This design was run with modified .lib files in place of the original ASAP7 PDK's. Gate delays, capacitances and power were changed (see the excerpt below), so these are not the results of the original ASAP7. The PDK's .lef, .gds and wire RC files are unchanged.

`src/rtl/iter_div.sv`:
```
// Iterative restoring divider with optional signed operands.
// Each operation takes W CALC cycles and one FIX cycle.
module iter_div #(
    parameter int W         = 8,
    parameter bit SIGNED_EN = 1'b1
) (
    input  logic         clk,
    input  logic         rst,
    input  logic         start,
    input  logic         sgn,
    input  logic [W-1:0] a,
    input  logic [W-1:0] b,
    output logic         busy,
    output logic         done,
    output logic [W-1:0] q,
    output logic [W-1:0] r,
    output logic         div0,
    output logic         ovf
);

    // state | meaning
    // IDLE  | waiting for start, results held
    // CALC  | one quotient bit per cycle, W cycles
    // FIX   | apply signs and exceptions, publish results
    typedef enum logic [1:0] {
        IDLE = 2'd0,
        CALC = 2'd1,
        FIX  = 2'd2
    } state_t;

    localparam int CW = (W > 2) ? $clog2(W) : 1;

    state_t        state;
    state_t        state_nxt;
    logic [CW-1:0] cnt;
    logic [W:0]    rem;
    logic [W-1:0]  dvd;
    logic [W-1:0]  mag_b;
    logic          sign_a;
    logic          sign_b;
    logic          zero_b;
    logic          ovf_op;

    logic          sgn_eff;
    logic          a_neg;
    logic          b_neg;
    logic [W-1:0]  mag_a_in;
    logic [W-1:0]  mag_b_in;
    logic          ovf_in;
    logic [W+1:0]  t;
    logic [W:0]    diff;
    logic          ge;
    logic [W-1:0]  q_fix;
    logic [W-1:0]  r_fix;

    always_ff @(posedge clk) begin
        if (rst) begin
            state <= IDLE;
        end else begin
            state <= state_nxt;
        end
    end

    always_comb begin
        state_nxt = state;
        case (state)
            IDLE:    if (start) state_nxt = CALC;
            CALC:    if (cnt == CW'(0)) state_nxt = FIX;
            FIX:     state_nxt = IDLE;
            default: state_nxt = IDLE;
        endcase
    end

    always_comb begin
        busy = (state != IDLE);
    end

    // Magnitude of the most negative value wraps to 2^(W-1), which is
    // exactly the unsigned value we want, so no extra bit is needed.
    always_comb begin
        sgn_eff  = SIGNED_EN && sgn;
        a_neg    = sgn_eff & a[W-1];
        b_neg    = sgn_eff & b[W-1];
        mag_a_in = a_neg ? (~a + 1'b1) : a;
        mag_b_in = b_neg ? (~b + 1'b1) : b;
        ovf_in   = sgn_eff && (a == {1'b1, {(W-1){1'b0}}}) && (b == {W{1'b1}});
    end

    always_comb begin
        t    = {rem, dvd[W-1]};
        ge   = (t >= {2'b00, mag_b});
        diff = t[W:0] - {1'b0, mag_b};
        q_fix = (sign_a ^ sign_b) ? (~dvd + 1'b1) : dvd;
        if (zero_b) begin
            q_fix = {W{1'b1}};
        end
        // Negating |a| restores the raw a pattern in the divide-by-zero case.
        r_fix = sign_a ? (~rem[W-1:0] + 1'b1) : rem[W-1:0];
    end

    always_ff @(posedge clk) begin
        if (rst) begin
            cnt    <= '0;
            rem    <= '0;
            dvd    <= '0;
            mag_b  <= '0;
            sign_a <= 1'b0;
            sign_b <= 1'b0;
            zero_b <= 1'b0;
            ovf_op <= 1'b0;
            done   <= 1'b0;
            q      <= '0;
            r      <= '0;
            div0   <= 1'b0;
            ovf    <= 1'b0;
        end else begin
            done <= 1'b0;
            case (state)
                IDLE: begin
                    if (start) begin
                        rem    <= '0;
                        dvd    <= mag_a_in;
                        mag_b  <= mag_b_in;
                        sign_a <= a_neg;
                        sign_b <= b_neg;
                        zero_b <= (b == '0);
                        ovf_op <= ovf_in;
                        cnt    <= CW'(W - 1);
                        div0   <= 1'b0;
                        ovf    <= 1'b0;
                    end
                end
                CALC: begin
                    rem <= ge ? diff : t[W:0];
                    dvd <= {dvd[W-2:0], ge};
                    if (cnt != CW'(0)) begin
                        cnt <= cnt - 1'b1;
                    end
                end
                FIX: begin
                    q    <= q_fix;
                    r    <= r_fix;
                    div0 <= zero_b;
                    ovf  <= ovf_op;
                    done <= 1'b1;
                end
                default: ;
            endcase
        end
    end

endmodule

```
`config.mk`:
```
export PLATFORM = asap7
export DESIGN_NAME = iter_div
export DESIGN_NICKNAME = d
export VERILOG_FILES = /design/src/rtl/iter_div.sv
export SDC_FILE = /design/constraint.sdc
export NUM_CORES = 1
export LEC_CHECK = 0
export ABC_AREA = 0
export BUFFER_PORTS_ARGS = -buffer_cell BUFx2_ASAP7_75t_R
export CAP_MARGIN = 25
export CELL_PAD_IN_SITES_DETAIL_PLACEMENT = 1
export CELL_PAD_IN_SITES_GLOBAL_PLACEMENT = 1
export CORE_MARGIN = 2.5
export CORE_UTILIZATION = 35
export CORNER = WC
export DETAILED_ROUTE_END_ITERATION = 10
export GPL_ROUTABILITY_DRIVEN = 1
export PLACE_DENSITY = 0.6
export SYNTH_ARGS = -nofsm -noshare
export SYNTH_HDL_FRONTEND = slang
export SYNTH_SLANG_ARGS = --single-unit
export WC_NLDM_LIB_FILES = /design/modified/asap7sc7p5t_AO_RVT_SS_nldm_211120.lib /design/modified/asap7sc7p5t_INVBUF_RVT_SS_nldm_220122.lib /design/modified/asap7sc7p5t_OA_RVT_SS_nldm_211120.lib /design/modified/asap7sc7p5t_SIMPLE_RVT_SS_nldm_211120.lib /design/modified/asap7sc7p5t_SEQ_RVT_SS_nldm_220123.lib
```
`constraint.sdc`:
```
# times in ps, capacitances in fF
create_clock -name clk -period 1178 [get_ports clk]
set_clock_uncertainty 20 [all_clocks]
set_input_delay 235.6 -clock clk [delete_from_list [all_inputs] [get_ports clk]]
set_output_delay 235.6 -clock clk [all_outputs]
set_load 2 [all_outputs]
```
`asap7_excerpts/config.mk`:
```
# Some lines of asap7/config.mk
# A value set with ?= is a default, which the design's own settings replace.
export DONT_USE_CELLS          = *x1p*_ASAP7* *xp*_ASAP7*
export DONT_USE_CELLS          += SDF* ICG*
export MIN_ROUTING_LAYER       ?= M2
export MIN_CLK_ROUTING_LAYER   ?= M4
export MAX_ROUTING_LAYER       ?= M7
```
`asap7_excerpts/tech.lef`:
```
# Some lines of asap7/lef/asap7_tech_1x_201209.lef
LAYER M1
  TYPE ROUTING ;
  DIRECTION VERTICAL ;
  PITCH 0.036 ;
  WIDTH 0.018 ;
END M1
LAYER M2
  TYPE ROUTING ;
  DIRECTION HORIZONTAL ;
  WIDTH 0.018 ;
  PITCH 0.045 0.036 ;
END M2
LAYER M3
  TYPE ROUTING ;
  DIRECTION VERTICAL ;
  PITCH 0.036 ;
  WIDTH 0.018 ;
END M3
LAYER M4
  TYPE ROUTING ;
  DIRECTION HORIZONTAL ;
  PITCH 0.048 ;
  WIDTH 0.024 ;
END M4
LAYER M5
  TYPE ROUTING ;
  DIRECTION VERTICAL ;
  PITCH 0.048 ;
  WIDTH 0.024 ;
END M5
LAYER M6
  TYPE ROUTING ;
  DIRECTION HORIZONTAL ;
  PITCH 0.064 ;
  WIDTH 0.032 ;
END M6
LAYER M7
  TYPE ROUTING ;
  DIRECTION VERTICAL ;
  PITCH 0.064 ;
  WIDTH 0.032 ;
  TYPE ROUTING ;
  DIRECTION VERTICAL ;
END M7
# Some lines of asap7/lef/asap7sc7p5t_28_R_1x_220121a.lef
SITE asap7sc7p5t
  CLASS CORE ;
  SIZE 0.054 BY 0.270 ;
END asap7sc7p5t
```
`asap7_excerpts/setRC.tcl`:
```
# Some lines of asap7/setRC.tcl
# kohm/um and fF/um, for estimates until the routed wires are extracted.
set_layer_rc -layer M2 -resistance 4.62311E-02 -capacitance 1.84542E-01
set_layer_rc -layer M3 -resistance 3.63251E-02 -capacitance 1.53955E-01
set_layer_rc -layer M4 -resistance 2.03083E-02 -capacitance 1.89434E-01
set_layer_rc -layer M5 -resistance 1.93005E-02 -capacitance 1.71593E-01
set_layer_rc -layer M6 -resistance 1.18619E-02 -capacitance 1.76146E-01
set_layer_rc -layer M7 -resistance 1.25311E-02 -capacitance 1.47030E-01
set_wire_rc -signal -resistance 3.23151E-02 -capacitance 1.73323E-01
set_wire_rc -clock -resistance 5.13971E-02 -capacitance 1.44549E-01
```
`asap7_excerpts/modified/cells.lib`:
```
/* modified .lib (not the original values) */
/* An excerpt, not the whole library; the values are the modified ones that the flow read. Cells:
   for some kinds of gate, the type with the most instances after synthesis of the first run. It
   also covers part of the worst setup path after synthesis of the first run. Delay tables are given
   for some arcs of that path, cut to the rows and columns near its slews and loads. Of an arc's
   conditions, only those that set its delay on the path are kept. The other tables are samples, cut
   to their first index points. All files have the units and conditions of the first. Everything
   else is left out. */
/* /design/modified/asap7sc7p5t_AO_RVT_SS_nldm_211120.lib (modified) */
library (asap7sc7p5t_AO_RVT_SS_nldm_211120) {
  delay_model : table_lookup;
  capacitive_load_unit (1,ff);
  leakage_power_unit : "1pW";
  time_unit : "1ps";
  voltage_unit : "1V";
  nom_voltage : 0.63;
  lu_table_template (delay_template_7x7_x1) {
    variable_1 : input_net_transition;
    variable_2 : total_output_net_capacitance;
  }
  cell (AO21x1_ASAP7_75t_R) {
    area : 0.08748;
    leakage_power () {
      value : 1021.16;
    }
    pin (Y) {
      direction : output;
      function : "(A1 * A2) + (B)";
      timing () {
        related_pin : "A1";
        timing_sense : positive_unate;
        timing_type : combinational;
        cell_rise (delay_template_7x7_x1) {
          index_1 ("5, 10, 20");
          index_2 ("0.72, 1.44, 2.88");
          values ( \
            "18.1525, 22.0152, 29.1319", \
            "19.0814, 22.9464, 30.0621", \
            "20.8781, 24.7179, 31.8358" \
          );
        }
      }
    }
    pin (A1) {
      direction : input;
      capacitance : 0.684293;
    }
    pin (A2) {
      direction : input;
      capacitance : 0.702575;
    }
    pin (B) {
      direction : input;
      capacitance : 0.703758;
    }
  }
}
/* /design/modified/asap7sc7p5t_INVBUF_RVT_SS_nldm_220122.lib (modified) */
library (asap7sc7p5t_INVBUF_RVT_SS_nldm_211120) {
  lu_table_template (delay_template_7x7_x1) {
    variable_1 : input_net_transition;
    variable_2 : total_output_net_capacitance;
  }
  cell (BUFx2_ASAP7_75t_R) {
    area : 0.0729;
    leakage_power () {
      value : 2055.63;
    }
    pin (Y) {
      direction : output;
      function : "A";
      timing () {
        related_pin : "A";
        timing_sense : positive_unate;
        timing_type : combinational;
        cell_rise (delay_template_7x7_x1) {
          index_1 ("5, 10");
          index_2 ("1.44, 2.88");
          values ( \
            "21.9664, 26.7343", \
            "23.6738, 28.463" \
          );
        }
      }
    }
    pin (A) {
      direction : input;
      capacitance : 0.47611;
    }
  }
  cell (INVx1_ASAP7_75t_R) {
    area : 0.04374;
    leakage_power () {
      value : 459.653;
    }
    pin (Y) {
      direction : output;
      function : "!A";
      timing () {
        related_pin : "A";
        timing_sense : negative_unate;
        timing_type : combinational;
        cell_rise (delay_template_7x7_x1) {
          index_1 ("5, 10");
          index_2 ("0.72, 1.44");
          values ( \
            "9.73731, 14.3308", \
            "11.4714, 16.0966" \
          );
        }
      }
    }
    pin (A) {
      direction : input;
      capacitance : 0.572978;
    }
  }
}
/* /design/modified/asap7sc7p5t_OA_RVT_SS_nldm_211120.lib (modified) */
library (asap7sc7p5t_OA_RVT_SS_nldm_211120) {
  lu_table_template (delay_template_7x7_x1) {
    variable_1 : input_net_transition;
    variable_2 : total_output_net_capacitance;
  }
  power_lut_template (power_template_7x7_x1) {
    variable_1 : input_transition_time;
    variable_2 : total_output_net_capacitance;
  }
  cell (OA211x2_ASAP7_75t_R) {
    area : 0.11664;
    leakage_power () {
      value : 2648.77;
    }
    pin (Y) {
      direction : output;
      function : "(A1 * B * C) + (A2 * B * C)";
      internal_power () {
        related_pin : "C";
        when : "(!A1 * A2 * B)";
        rise_power (power_template_7x7_x1) {
          index_1 ("5, 10");
          index_2 ("1.44, 2.88");
          values ( \
            "0.121131, 0.124306", \
            "0.120562, 0.123745" \
          );
        }
      }
    }
    pin (A1) {
      direction : input;
      capacitance : 0.398216;
    }
    pin (A2) {
      direction : input;
      capacitance : 0.423635;
    }
    pin (B) {
      direction : input;
      capacitance : 0.321149;
    }
    pin (C) {
      direction : input;
      capacitance : 0.330137;
    }
  }
  cell (OA21x2_ASAP7_75t_R) {
    area : 0.10206;
    pin (Y) {
      direction : output;
      function : "(A1 * B) + (A2 * B)";
      timing () {
        related_pin : "B";
        timing_sense : positive_unate;
        timing_type : combinational;
        when : "(A1 * !A2)";
        cell_fall (delay_template_7x7_x1) {
          index_1 ("10, 20");
          index_2 ("1.44, 2.88");
          values ( \
            "16.7851, 19.6116", \
            "19.1397, 21.969" \
          );
        }
      }
    }
    pin (A1) {
      direction : input;
      capacitance : 0.451444;
    }
    pin (A2) {
      direction : input;
      capacitance : 0.477773;
    }
    pin (B) {
      direction : input;
      capacitance : 0.467815;
    }
  }
}
/* /design/modified/asap7sc7p5t_SIMPLE_RVT_SS_nldm_211120.lib (modified) */
library (asap7sc7p5t_SIMPLE_RVT_SS_nldm_211120) {
  lu_table_template (delay_template_7x7_x1) {
    variable_1 : input_net_transition;
    variable_2 : total_output_net_capacitance;
  }
  power_lut_template (power_template_7x7_x1) {
    variable_1 : input_transition_time;
    variable_2 : total_output_net_capacitance;
  }
  cell (AND2x2_ASAP7_75t_R) {
    area : 0.08748;
    leakage_power () {
      value : 1851.94;
    }
    pin (Y) {
      direction : output;
      function : "(A * B)";
      timing () {
        related_pin : "A";
        timing_sense : positive_unate;
        timing_type : combinational;
        cell_rise (delay_template_7x7_x1) {
          index_1 ("5, 10, 20");
          index_2 ("1.44, 2.88, 5.76");
          values ( \
            "15.0157, 18.0266, 23.3295", \
            "15.7724, 18.7818, 24.0884", \
            "17.1625, 20.1625, 25.4675" \
          );
        }
      }
    }
    pin (A) {
      direction : input;
      capacitance : 0.398271;
    }
    pin (B) {
      direction : input;
      capacitance : 0.436445;
    }
  }
  cell (MAJx2_ASAP7_75t_R) {
    area : 0.13122;
    leakage_power () {
      value : 1641.3;
    }
    pin (Y) {
      direction : output;
      function : "(A * B) + (A * C) + (B * C)";
      timing () {
        related_pin : "A";
        timing_sense : positive_unate;
        timing_type : combinational;
        cell_rise (delay_template_7x7_x1) {
          index_1 ("5, 10");
          index_2 ("1.44, 2.88");
          values ( \
            "23.1483, 27.4476", \
            "24.2618, 28.5492" \
          );
        }
      }
    }
    pin (A) {
      direction : input;
      capacitance : 0.611468;
    }
    pin (B) {
      direction : input;
      capacitance : 1.15085;
    }
    pin (C) {
      direction : input;
      capacitance : 0.970883;
    }
  }
  cell (NAND2x1_ASAP7_75t_R) {
    area : 0.08748;
    leakage_power () {
      value : 1111.69;
    }
    pin (Y) {
      direction : output;
      function : "(!A) + (!B)";
      timing () {
        related_pin : "A";
        timing_sense : negative_unate;
        timing_type : combinational;
        cell_rise (delay_template_7x7_x1) {
          index_1 ("5, 10");
          index_2 ("0.72, 1.44, 2.88");
          values ( \
            "8.60483, 11.3333, 16.6753", \
            "9.55001, 12.3019, 17.6661" \
          );
        }
      }
    }
    pin (A) {
      direction : input;
      capacitance : 1.09138;
    }
    pin (B) {
      direction : input;
      capacitance : 1.09084;
    }
  }
  cell (NOR2x1_ASAP7_75t_R) {
    area : 0.08748;
    leakage_power () {
      value : 1068.5;
    }
    pin (Y) {
      direction : output;
      function : "(!A * !B)";
      timing () {
        related_pin : "B";
        timing_sense : negative_unate;
        timing_type : combinational;
        cell_rise (delay_template_7x7_x1) {
          index_1 ("10, 20");
          index_2 ("0.72, 1.44, 2.88");
          values ( \
            "12.8208, 17.3491, 26.1904", \
            "15.6881, 20.1847, 29.09" \
          );
        }
      }
    }
    pin (A) {
      direction : input;
      capacitance : 0.959009;
    }
    pin (B) {
      direction : input;
      capacitance : 0.974767;
    }
  }
  cell (OR2x2_ASAP7_75t_R) {
    area : 0.08748;
    pin (Y) {
      direction : output;
      function : "(A) + (B)";
      timing () {
        related_pin : "B";
        timing_sense : positive_unate;
        timing_type : combinational;
        cell_fall (delay_template_7x7_x1) {
          index_1 ("10, 20, 40");
          index_2 ("1.44, 2.88");
          values ( \
            "28.4176, 32.543", \
            "30.648, 34.7831", \
            "35.5786, 39.681" \
          );
        }
      }
    }
    pin (A) {
      direction : input;
      capacitance : 0.577101;
    }
    pin (B) {
      direction : input;
      capacitance : 0.593922;
    }
  }
  cell (OR3x1_ASAP7_75t_R) {
    area : 0.08748;
    leakage_power () {
      value : 793.148;
    }
    pin (Y) {
      direction : output;
      function : "(A) + (B) + (C)";
      timing () {
        related_pin : "C";
        timing_sense : positive_unate;
        timing_type : combinational;
        cell_fall (delay_template_7x7_x1) {
          index_1 ("5, 10, 20");
          index_2 ("0.72, 1.44, 2.88");
          values ( \
            "34.0755, 38.4397, 45.5749", \
            "34.9837, 39.352, 46.5003", \
            "36.5689, 40.9305, 48.063" \
          );
        }
      }
    }
    pin (A) {
      direction : input;
      capacitance : 0.669998;
    }
    pin (B) {
      direction : input;
      capacitance : 0.623302;
    }
    pin (C) {
      direction : input;
      capacitance : 0.623937;
    }
  }
  cell (OR4x1_ASAP7_75t_R) {
    area : 0.10206;
    pin (Y) {
      direction : output;
      function : "(A) + (B) + (C) + (D)";
      timing () {
        related_pin : "D";
        timing_sense : positive_unate;
        timing_type : combinational;
        cell_fall (delay_template_7x7_x1) {
          index_1 ("20, 40");
          index_2 ("0.72, 1.44, 2.88");
          values ( \
            "47.1669, 52.1581, 60.1332", \
            "49.6845, 54.6815, 62.6504" \
          );
        }
      }
    }
    pin (A) {
      direction : input;
      capacitance : 0.675865;
    }
    pin (B) {
      direction : input;
      capacitance : 0.622054;
    }
    pin (C) {
      direction : input;
      capacitance : 0.617141;
    }
    pin (D) {
      direction : input;
      capacitance : 0.640434;
    }
  }
  cell (XNOR2x2_ASAP7_75t_R) {
    area : 0.16038;
    leakage_power () {
      value : 2492.77;
    }
    pin (Y) {
      direction : output;
      function : "(A * B) + (!A * !B)";
      timing () {
        related_pin : "A";
        timing_sense : positive_unate;
        timing_type : combinational;
        when : "B";
        cell_rise (delay_template_7x7_x1) {
          index_1 ("5, 10, 20");
          index_2 ("1.44, 2.88, 5.76");
          values ( \
            "22.2359, 26.3395, 33.4299", \
            "23.1587, 27.2638, 34.3548", \
            "24.9774, 29.075, 36.1683" \
          );
        }
      }
      internal_power () {
        related_pin : "B";
        when : "!A";
        rise_power (power_template_7x7_x1) {
          index_1 ("5, 10");
          index_2 ("1.44, 2.88, 5.76");
          values ( \
            "0.299838, 0.304116, 0.308257", \
            "0.297095, 0.301282, 0.305439" \
          );
        }
      }
    }
    pin (A) {
      direction : input;
      capacitance : 0.80295;
    }
    pin (B) {
      direction : input;
      capacitance : 0.764324;
    }
  }
}
/* /design/modified/asap7sc7p5t_SEQ_RVT_SS_nldm_220123.lib (modified) */
library (asap7sc7p5t_SEQ_RVT_SS_nldm_220123) {
  lu_table_template (delay_template_7x7) {
    variable_1 : input_net_transition;
    variable_2 : total_output_net_capacitance;
  }
  power_lut_template (passive_power_template_7x1) {
    variable_1 : input_transition_time;
  }
  cell (DFFHQNx1_ASAP7_75t_R) {
    area : 0.2916;
    leakage_power () {
      value : 1888.94;
    }
    pin (QN) {
      direction : output;
      function : "IQN";
      timing () {
        related_pin : "CLK";
        timing_sense : non_unate;
        timing_type : rising_edge;
        cell_rise (delay_template_7x7) {
          index_1 ("5, 10");
          index_2 ("0.72, 1.44, 2.88");
          values ( \
            "62.6931, 69.6466, 81.0326", \
            "64.3375, 71.2862, 82.6776" \
          );
        }
      }
    }
    pin (CLK) {
      direction : input;
      capacitance : 0.482369;
      internal_power () {
        when : "(!D * !QN)";
        fall_power (passive_power_template_7x1) {
          index_1 ("5, 10");
          values ( \
            "0.379094, 0.377327" \
          );
        }
      }
    }
    pin (D) {
      direction : input;
      capacitance : 0.566704;
    }
    ff (IQN,IQNN) {
      clocked_on : "CLK";
      next_state : "!D";
    }
  }
}
```
The following results are with the modified .lib, not the original.
-- Use of the excerpt's cells after synthesis of the first run
- cells by type (cell type ; number ; area (um^2)):
    DFFHQNx1 ; 53 ; 15.455
    BUFx2 ; 49 ; 3.572
    INVx1 ; 42 ; 1.837
    OA211x2 ; 37 ; 4.316
    OR3x1 ; 28 ; 2.449
    AO21x1 ; 26 ; 2.274
    XNOR2x2 ; 23 ; 3.689
    AND2x2 ; 21 ; 1.837
    NOR2x1 ; 17 ; 1.487
    NAND2x1 ; 15 ; 1.312
    OA21x2 ; 12 ; 1.225
    OR2x2 ; 6 ; 0.525
    OR4x1 ; 5 ; 0.510
    MAJx2 ; 3 ; 0.394
    types not in the excerpt (25) ; 97 ; 13.078
    total ; 434 ; 53.961

-- Cell delays on the worst setup path before layout of the first run
OpenSTA, ideal clock, no wires.
- path type: in2reg
- arrival at the input port: 235.6 ps
- arc by arc (cell type ; timing arc ; transitions ; input transition (ps) ; load (fF) ; arc delay (ps)):
    OR3x1 ; C to Y ; fall to fall ; 0.0 ; 2.13 ; 41.0
    OR4x1 ; D to Y ; fall to fall ; 25.9 ; 1.04 ; 50.1
    OR2x2 ; B to Y ; fall to fall ; 20.4 ; 1.71 ; 31.5
    OR3x1 ; C to Y ; fall to fall ; 15.0 ; 0.46 ; 34.2
    OA21x2 ; B to Y ; fall to fall ; 13.0 ; 0.97 ; 16.6
    NOR2x1 ; B to Y ; fall to rise ; 10.1 ; 0.57 ; 11.9
- arrival: 420.8 ps
- required time: 1130.7 ps
- setup slack: 709.8 ps

The following results are with the modified .lib, not the original.
==> flow_summary_export.csv, run 1 <==
group,metric,value,unit
run_status,result_of_the_run,"finished, final reports clean",
synth,post_synth_fa_ha_maj_area_fraction,0.0111,
finish,drive_above_1_share,0.424,
detailed_routing,average_via_count_per_standard_cell,6.86,
grt,grt_start_max_net_pins,35,
cts,cts-resized-gates,0,
sta,timing.final.crit_period,540,ps
synth,synth_simple_gate_area_share,0.214,
place,io_buffers,39,
synth,synth_flop_cell,"DFFHQNx1_ASAP7_75t_R",
finish,layout_commonest_cell,"DFFHQNx1_ASAP7_75t_R",
synth,synth_area_leader_cell,"DFFHQNx1_ASAP7_75t_R",
worst_setup_path,worst_path_max_fanout,12,
synth,synth-async-reset-ratio,0,
worst_setup_path,worstSetupEndpointType,"output port",
grt,grt_pass1_vias,3426,
synth,synth_xor_xnor_area_share,0.122,
place,numPlacedInstances,508,
power_and_ir_drop,totalPowerFinal,0.000118,W
detailed_routing,detailedRoute.firstIterationViolations,123,
power_and_ir_drop,leakagePower,578,nW
floorplan,boundaryPins,40,
cts,cts_tree,"built",
synth,synth.area.top_cells,"DFFHQNx1_ASAP7_75t_R (29%), OA211x2_ASAP7_75t_R (8.0%), XNOR2x2_ASAP7_75t_R (6.8%)",
finish,fin_cells,515,
sta,totalNegativeSetupSlack,0,ps
power_and_ir_drop,power.ir.vdd_worst,0.549,mV
sta,finalHoldViolCount,0,
grt,track_usage,0.0453,
sta,hold-worst-slack,56.8,ps
finish,antennaDiodeCount,0,
synth,synth-seq-cells,53,
flow_run,maxCapViolations,0,
cts,clock-sinks,53,
detailed_routing,drt_wl_total,1120,um
floorplan,rows,45,
synth,syn-instance-count,434,
synth,synth_area,54.0,sq um
place,dpl-instance-area,54.8,sq um
floorplan,die_area,303,sq um
synth,synth_top_area_share,0.286,
worst_setup_path,worst_setup_path_startpoint,"state[0]$_SDFFE_PP0P_",
synth,combinational_family_with_the_most_area_after_synthesis,"compound AO/OA/AOI/OAI gates",
detailed_routing,routed_wire_length_per_instance,2.18,um
worst_setup_path,worstPathRequired,922,ps
worst_setup_path,startpoint_type,"flip-flop",
sta,min_period_over_period,0.458,
sta,actual_slew_at_the_worst_max_slew_pin,197,ps
worst_setup_path,r2r_start,"rem[3]$_SDFFE_PP0P_",
grt,grt_first_pass_wirelength,1780,um
finish,final_cell_area,55.5,sq um
cts,clock_tree.buffer_depth,2,
cts,cts_max_level,2,
detailed_routing,drc,0,
finish,finalNetCount,446,
place,gp_congestion,0.532,
synth,synth-compound-area-share,0.241,
worst_hold_path,worstHoldPathCells,2,
grt,overflow,0,
floorplan,die_width,17.4,um
finish,area_added_between_synthesis_and_finish,2.92,%
cts,numCtsBuffers,5,
floorplan,die_height,17.4,um
synth,mappedNetlistNets,455,
floorplan,initial_core_util,0.359,
synth,ys_seq_area_frac,0.286,
worst_hold_path,hold_start,"ovf$_SDFFE_PP0P_",
worst_hold_path,holdCritPathClass,"flip-flop to flip-flop",
detailed_routing,drtPass1Iterations,4,
sta,max_freq,1850,MHz
place,dp.final_hpwl,898,um
sta,grt_setup_unrepaired,"no",
worst_setup_path,worst_r2r_path_depth,6,
worst_setup_path,worstPathArrival,284,ps
cts,cts_setup_buffers,0,
synth,synth_cell_type_count,39,
floorplan,core,150,sq um
finish,layout.cells.most_common_list,"DFFHQNx1_ASAP7_75t_R (53), INVx1_ASAP7_75t_R (42), BUFx2_ASAP7_75t_R (39)",
synth,syn_avg_cell_area,0.124,sq um
power_and_ir_drop,p_per_area,2130,nW/um^2
sta,slew-limit-headroom,0.383,
cts,hold_buffers,0,
worst_setup_path,path_class,"flip-flop to output port",
sta,timing.final.setup_violations,0,
cts,path_clk_slew,44,ps
detailed_routing,drt.antenna.violating_nets,0,
cts,later_pin_clock_latency_in_the_skew_report,79,ps
cts,cts_root_buf,"BUFx4_ASAP7_75t_R",
synth,yosysWarnings,1,
sta,timing_max_transition_violations_final,0,
detailed_routing,num_vias,3535,
-- cells in the mapped netlist, types with 7 or more instances --
cell,instances
DFFHQNx1_ASAP7_75t_R,53
BUFx2_ASAP7_75t_R,49
INVx1_ASAP7_75t_R,42
OA211x2_ASAP7_75t_R,37
OR3x1_ASAP7_75t_R,28
AO21x1_ASAP7_75t_R,26
XNOR2x2_ASAP7_75t_R,23
AND2x2_ASAP7_75t_R,21
AND3x1_ASAP7_75t_R,20
NOR2x1_ASAP7_75t_R,17
XOR2x2_ASAP7_75t_R,16
NAND2x1_ASAP7_75t_R,15
OA21x2_ASAP7_75t_R,12
OAI21x1_ASAP7_75t_R,7
-- layer usage --
metal	global-route usage	routed length, um	vias up
M6	0	0	0
M2	0.107	511	1955
M4	0.0207	85	21
M3	0.0834	504	105
M1	-	-	1454
M7	0	0	-
M5	0.00957	21	0
-- area by class of cell --
cell class              count  area [sq um]
multi-input cells         281          31.8
fillers                   909          94.7
well taps                  90          2.62
flip-flops and latches     53          15.5
clock buffers               6         0.627
repair buffers             40          2.93
clock inverters             1         0.102
inverters                  44          2.04
-- sequential cells by signal, summed over array words and instances, names as in the netlist --
| name | count |
|---|---|
| zero_b | 1 |
| q | 8 |
| done | 1 |
| cnt | 3 |
| rem | 9 |
| ovf | 1 |
| mag_b | 8 |
| ovf_op | 1 |
| r | 8 |
| state | 2 |
| sign_b | 1 |
| sign_a | 1 |
| dvd | 8 |
| div0 | 1 |
-- power by group --
part / switching [W] / internal [W] / total, W
combinational: 0.0000253 / 0.0000241 / 0.0000499
clock: 0.0000143 / 0.00000861 / 0.0000229
sequential: 0.00000555 / 0.0000397 / 0.0000453
-- stage by stage --
step / util / setup slack [ps]
4_1_cts: 0.370 / 633
5_1_grt: 0.370 / 621
3_3_place_gp: 0.365 / 648
6_report: 0.370 / 638
3_5_place_dp: 0.365 / 647
2_1_floorplan: - / 710
-- worst max-delay path: stages, from the launching register on --
cell and delay (ps):
DFFHQNx1_ASAP7_75t_R 131, NAND2x1_ASAP7_75t_R 37, BUFx2_ASAP7_75t_R 36
-- kinds of logic (layout without fill, tap and decap cells) --
| family | count (synthesis) | count (layout) |
|---|---|---|
| AND/OR/NAND/NOR | 125 | 125 |
| AO/OA/AOI/OAI | 111 | 111 |
| buffers and inverters | 100 | 91 |
| flip-flops | 53 | 53 |
| XOR/XNOR | 41 | 41 |
| adder cells (fa/ha/maj) | 4 | 4 |
-- worst paths after layout --
kind | slack (ps) | to
hold reg to reg | 57 | ovf$_SDFFE_PP0P_
hold / removal | 57 | ovf$_SDFFE_PP0P_
setup / recovery | 638 | busy
setup reg to reg | 702 | rem[2]$_SDFFE_PP0P_
Note: power is estimated with default switching activity, not from simulation.
==> run 2: changes to the inputs <==
clock period = 570 ps   (was 1178 ps; I/O delays follow)
The following results are with the modified .lib, not the original.
==> flow_summary_export.csv, run 2 (synthesized netlist as in run 1, its figures left out) <==
group,metric,value,unit
run_status,result_of_the_run,"finished, final reports clean",
detailed_routing,routed_wire_length_per_instance,2.17,um
power_and_ir_drop,leakagePower,583,nW
sta,timing.final.setup_violations,0,
worst_setup_path,worst_r2r_path_depth,6,
worst_setup_path,path_class,"flip-flop to flip-flop",
worst_setup_path,worst_setup_path_startpoint,"rem[3]$_SDFFE_PP0P_",
finish,layout.filler_cells,918,
sta,finalHoldViolCount,0,
cts,later_pin_clock_latency_in_the_skew_report,79,ps
sta,timing_max_transition_violations_final,0,
sta,slew-limit-headroom,0.400,
floorplan,die_area,303,sq um
flow_run,maxCapViolations,0,
finish,area_added_between_synthesis_and_finish,3.92,%
grt,track_usage,0.0457,
sta,grt_setup_unrepaired,"no",
detailed_routing,num_vias,3570,
worst_setup_path,r2r_start,"rem[3]$_SDFFE_PP0P_",
worst_hold_path,worstHoldPathCells,3,
worst_setup_path,worstSetupEndpointType,"flip-flop",
place,dpl-instance-area,55.1,sq um
floorplan,initial_core_util,0.359,
worst_setup_path,crit_path_top_delay_cell,"DFFHQNx1_ASAP7_75t_R",
floorplan,boundaryPins,40,
finish,final_cell_area,56.1,sq um
detailed_routing,drc,0,
sta,totalNegativeSetupSlack,0,ps
sta,max_freq,2120,MHz
place,io_buffers,39,
worst_setup_path,crit_path_cell_trace,"INVx8 -> OA211x2 -> OA211x2 -> OR4x1 -> AO21x1 -> AO32x2",
worst_setup_path,startpoint_type,"flip-flop",
cts,hold_buffers,0,
floorplan,rows,45,
floorplan,core,150,sq um
cts,cts-resized-gates,0,
power_and_ir_drop,power.ir.vdd_worst,0.982,mV
finish,sequential_cell_area,15.5,sq um
worst_setup_path,worstPathArrival,529,ps
detailed_routing,drt_wl_total,1120,um
grt,grt_start_max_net_pins,35,
worst_hold_path,hold_start,"b[6]",
sta,timing.final.crit_period,473,ps
cts,cts_setup_buffers,0,
grt,overflow,0,
worst_setup_path,worstPathRequired,626,ps
finish,multi_input_area,31.8,sq um
cts,cts_root_buf,"BUFx4_ASAP7_75t_R",
finish,finalNetCount,449,
finish,layout_commonest_cell,"DFFHQNx1_ASAP7_75t_R",
finish,drive_above_1_share,0.429,
finish,largest_register_ffs,9,
cts,clock_tree.buffer_depth,2,
power_and_ir_drop,p_per_area,4380,nW/um^2
finish,antennaDiodeCount,0,
worst_setup_path,worst_path_max_fanout,17,
detailed_routing,drt.antenna.violating_nets,0,
sta,min_period_over_period,0.829,
worst_hold_path,holdCritPathClass,"input port to flip-flop",
worst_setup_path,cp_common_cell,"OA211x2_ASAP7_75t_R",
detailed_routing,average_via_count_per_standard_cell,6.88,
cts,clock-sinks,53,
floorplan,die_width,17.4,um
grt,grt_first_pass_wirelength,1820,um
cts,cts_tree,"built",
detailed_routing,detailedRoute.firstIterationViolations,101,
cts,path_clk_slew,45,ps
place,gp_congestion,0.561,
finish,layout.cells.most_common_list,"DFFHQNx1_ASAP7_75t_R (53), INVx1_ASAP7_75t_R (42), BUFx2_ASAP7_75t_R (39)",
place,dp.final_hpwl,903,um
cts,numCtsBuffers,5,
cts,cts_max_level,2,
detailed_routing,drtPass1Iterations,3,
finish,largest-register,"rem",
worst_setup_path,worst_path_largest_cell_delay,147,ps
grt,grt_pass1_vias,3415,
floorplan,die_height,17.4,um
sta,actual_slew_at_the_worst_max_slew_pin,192,ps
-- run 2: final cells by class --
cell class / count / area share
Multi-Input combinational cell: 281 / 0.566
Tap cell: 90 / 0.0468
Inverter: 44 / 0.0364
Clock inverter: 2 / 0.00702
Timing Repair Buffer: 43 / 0.0569
Sequential cell: 53 / 0.276
Clock buffer: 6 / 0.0109
-- run 2: worst max-delay path, delay by kind of cell, from the launching register on --
kind,cells,cell delay [ps]
flops,1,147
simple gates,1,110
buf+inv,1,31
compound gates,4,156
-- run 2: final timing paths --
kind | to | slack [ps]
worst max register to register | rem[2]$_SDFFE_PP0P_ | 97
worst min register to register | ovf$_SDFFE_PP0P_ | 57
worst min-delay path | mag_b[6]$_SDFFE_PP0P_ | 42
worst max-delay path | rem[2]$_SDFFE_PP0P_ | 97
-- run 2: where the power goes --
group	internal, W	switching, W
Sequential	0.0000819	0.00000998
Combinational	0.0000502	0.0000535
Clock	0.0000184	0.0000307
Total	0.000151	0.0000942
-- run 2: through the flow --
stage	worst slack, ps	util	power [W]	hold slack (ps)	cells
2_1_floorplan	162	-	0.000202	52.5	434
3_3_place_gp	110	0.367	0.000199	57.0	511
3_5_place_dp	106	0.367	0.000200	57.8	511
4_1_cts	97.7	0.373	0.000247	40.7	519
5_1_grt	83.9	0.373	0.000256	38.3	519
6_report	97.3	0.373	0.000245	42.1	519
-- run 2: metal layers --
layer  vias up  wire length (um)  track usage
M1        1460                 -            -
M3          99               508       0.0860
M4          26                74       0.0159
M7           -                 0            0
M6           0                 0            0
M2        1985               511        0.108
M5           0                29       0.0118
==> run 3: changes to the inputs <==
ABC_AREA = 1   (was 0)
PLACE_DENSITY = 0.64   (was 0.6)
clock period = 405 ps   (was 570 ps; I/O delays follow)
The following results are with the modified .lib, not the original.
==> flow_summary_export.csv, run 3 <==
group,metric,value,unit
synth,synth-seq-cells,53,
sta,setup_slack,61.4,ps
cts,cts-resized-gates,0,
flow_run,maxCapViolations,0,
synth,syn-instance-count,484,
finish,antennaDiodeCount,0,
grt,grt_pass1_vias,3582,
detailed_routing,drt_wl_total,1100,um
detailed_routing,num_vias,3663,
worst_setup_path,path_class,"flip-flop to flip-flop",
power_and_ir_drop,power.net_switching,0.000190,W
power_and_ir_drop,sequentialPowerShare,0.299,
place,io_buffers,39,
run_status,result_of_the_run,"finished, final reports clean",
synth,post_synth_most_frequent_cells,"INVx1_ASAP7_75t_R (95), DFFHQNx1_ASAP7_75t_R (53), NAND2x1_ASAP7_75t_R (49)",
grt,overflow,0,
power_and_ir_drop,totalPowerFinal,0.000453,W
power_and_ir_drop,leakagePower,625,nW
worst_setup_path,startpoint_type,"flip-flop",
worst_setup_path,timing.reg2reg.setup_slack,61,ps
finish,largest-register,"rem",
synth,synth_area_leader_cell,"DFFHQNx1_ASAP7_75t_R",
synth,yosysWarnings,1,
cts,later_pin_clock_latency_in_the_skew_report,80,ps
synth,synth_area,54.8,sq um
grt,grt_first_pass_wirelength,1780,um
finish,drive_above_1_share,0.313,
detailed_routing,average_via_count_per_standard_cell,6.00,
cts,clock-sinks,53,
finish,area_added_between_synthesis_and_finish,9.92,%
cts,cts_max_level,2,
worst_hold_path,holdCritPathClass,"input port to flip-flop",
grt,track_usage,0.0447,
grt,globalRoutem4Util,0.0168,
power_and_ir_drop,power.ir.vdd_worst,1.67,mV
floorplan,initial_core_util,0.362,
place,dp_worst_setup_slack,60.2,ps
place,dp.final_hpwl,919,um
worst_setup_path,worst_path_max_fanout,9,
sta,timing.final.setup_violations,0,
detailed_routing,routed_wire_length_per_instance,1.80,um
power_and_ir_drop,design_internal_power,0.000262,W
floorplan,core,152,sq um
sta,min_period_over_period,0.848,
worst_setup_path,r2r_start,"rem[0]$_SDFFE_PP0P_",
worst_setup_path,worst_setup_path_startpoint,"rem[0]$_SDFFE_PP0P_",
worst_setup_path,worstSetupEndpointType,"flip-flop",
cts,cts_setup_buffers,0,
synth,ys_seq_area_frac,0.282,
sta,slew-limit-headroom,0.576,
synth,yosys.cell_count.top_type,"INVx1_ASAP7_75t_R",
cts,numCtsBuffers,5,
worst_setup_path,worstReg2RegEnd,"rem[1]$_SDFFE_PP0P_",
synth,mappedNetlistNets,505,
synth,synth_flop_cell,"DFFHQNx1_ASAP7_75t_R",
synth,synth_cell_type_count,35,
floorplan,die_area,307,sq um
worst_setup_path,worstPathArrival,387,ps
finish,largest_register_ffs,9,
grt,most_congested_layer_reported_by_global_routing,"M2",
grt,grt_start_max_net_pins,34,
power_and_ir_drop,clockPowerShare,0.151,
finish,layout.filler_cells,1018,
finish,layout_commonest_cell,"INVx1_ASAP7_75t_R",
worst_setup_path,worst_r2r_path_depth,7,
sta,actual_slew_at_the_worst_max_slew_pin,136,ps
grt,grtUsagem3,0.0803,
floorplan,die_height,17.5,um
power_and_ir_drop,power.switching_fraction,0.420,
worst_setup_path,worstPathRequired,449,ps
place,gp_congestion,0.536,
cts,path_clk_slew,43,ps
detailed_routing,drtPass1Iterations,2,
cts,cts_root_buf,"BUFx4_ASAP7_75t_R",
grt,grtUsagem2,0.108,
cts,cts_tree,"built",
cts,clock_tree.buffer_depth,2,
sta,timing.final.crit_period,344,ps
detailed_routing,drt.antenna.violating_nets,0,
cts,hold_buffers,0,
floorplan,die_width,17.5,um
power_and_ir_drop,pwr-share-comb,0.550,
sta,finalHoldViolCount,0,
synth,synth-async-reset-ratio,0,
power_and_ir_drop,p_per_area,7520,nW/um^2
worst_setup_path,timing.critical_path.to,"rem[1]$_SDFFE_PP0P_",
finish,layout.cells.most_common_list,"INVx1_ASAP7_75t_R (95), DFFHQNx1_ASAP7_75t_R (53), NAND2x1_ASAP7_75t_R (49)",
finish,finalNetCount,541,
floorplan,boundaryPins,40,
sta,totalNegativeSetupSlack,0,ps
synth,synth_top_area_share,0.282,
detailed_routing,detailedRoute.firstIterationViolations,34,
detailed_routing,drc,0,
synth,synth.area.top_cells,"DFFHQNx1_ASAP7_75t_R (28%), OAI21x1_ASAP7_75t_R (9.4%), NAND2x1_ASAP7_75t_R (7.8%)",
floorplan,rows,45,
sta,grt_setup_unrepaired,"no",
sta,timing_max_transition_violations_final,0,
synth,syn_avg_cell_area,0.113,sq um
sta,max_freq,2910,MHz
-- run 3: cell count changes after synthesis, moves of 9 or more --
cell / delta
AOI21x1_ASAP7_75t_R: +9
OAI21x1_ASAP7_75t_R: +37
NAND2x1_ASAP7_75t_R: +34
OR3x1_ASAP7_75t_R: -23
BUFx2_ASAP7_75t_R: -41
INVx1_ASAP7_75t_R: +53
AO21x1_ASAP7_75t_R: +21
OA211x2_ASAP7_75t_R: -34
AND2x2_ASAP7_75t_R: +18
OA21x2_ASAP7_75t_R: +11
XNOR2x2_ASAP7_75t_R: -18
-- run 3: worst min-delay path by stage --
stage / start / end / slack, ps / cells after the start
finish: a[0] / dvd[0]$_SDFFE_PP0P_ / 10 / 3
global route: a[0] / dvd[0]$_SDFFE_PP0P_ / 6 / 3
CTS: b[0] / mag_b[0]$_SDFFE_PP0P_ / 2 / 2
detailed placement: cnt[2]$_SDFFE_PP0P_ / state[1]$_SDFFE_PP0P_ / 51 / 1
global placement: cnt[2]$_SDFFE_PP0P_ / state[1]$_SDFFE_PP0P_ / 50 / 1
floorplan: cnt[2]$_SDFFE_PP0P_ / state[1]$_SDFFE_PP0P_ / 48 / 1
-- run 3: area by class of cell --
cell class	count	area [sq um]	share of cell area
clock inverter	2	0.394	0.00653
tap	90	2.62	0.0436
timing repair buffer	48	3.73	0.0620
sequential	53	15.5	0.257
multi-input combinational	308	32.7	0.543
clock buffer	6	0.612	0.0102
inverter	104	4.71	0.0782
-- run 3: critical path: stages (launching register included) --
cell and delay, ps:
DFFHQNx1_ASAP7_75t_R 131, FAx1_ASAP7_75t_R 50, AND3x4_ASAP7_75t_R 31, OAI21x1_ASAP7_75t_R 26
AND3x1_ASAP7_75t_R 32, OAI21x1_ASAP7_75t_R 11, OAI21x1_ASAP7_75t_R 11, AND2x2_ASAP7_75t_R 14
-- run 3: through the flow --
stage / std cells / hold slack (ps) / utilization / cell area, sq um
2_1_floorplan: 484 / 48.5 / - / 54.8
3_3_place_gp: 602 / 50.3 / 0.390 / 59.2
3_5_place_dp: 602 / 50.7 / 0.390 / 59.2
4_1_cts: 610 / 2.46 / 0.397 / 60.2
5_1_grt: 611 / 6.14 / 0.397 / 60.2
6_report: 611 / 10.0 / 0.397 / 60.2
-- run 3: kinds of logic (layout without fill, tap and decap cells) --
logic type | Yosys count | in the layout | synth area share
AO/OA/AOI/OAI | 140 | 140 | 0.269
XOR/XNOR | 28 | 28 | 0.0830
adder cells (fa/ha/maj) | 1 | 1 | 0.00372
buffers and inverters | 123 | 160 | 0.121
flip-flops | 53 | 53 | 0.282
AND/OR/NAND/NOR | 139 | 139 | 0.241
-- run 3: power groups by stage --
| stage | clock [W] | sequential [W] | combinational (W) |
|---|---|---|---|
| floorplan | 0 | 0.000136 | 0.000246 |
| global placement | 0 | 0.000140 | 0.000250 |
| detailed placement | 0 | 0.000140 | 0.000252 |
| CTS | 0.0000703 | 0.000136 | 0.000252 |
| global route | 0.0000741 | 0.000137 | 0.000265 |
| finish | 0.0000684 | 0.000135 | 0.000249 |
-- run 3: layer usage --
metal | routed length, um | vias up
M6 | 0 | 0
M5 | 28 | 4
M1 | - | 1592
M4 | 77 | 31
M3 | 477 | 91
M7 | 0 | -
M2 | 515 | 1945
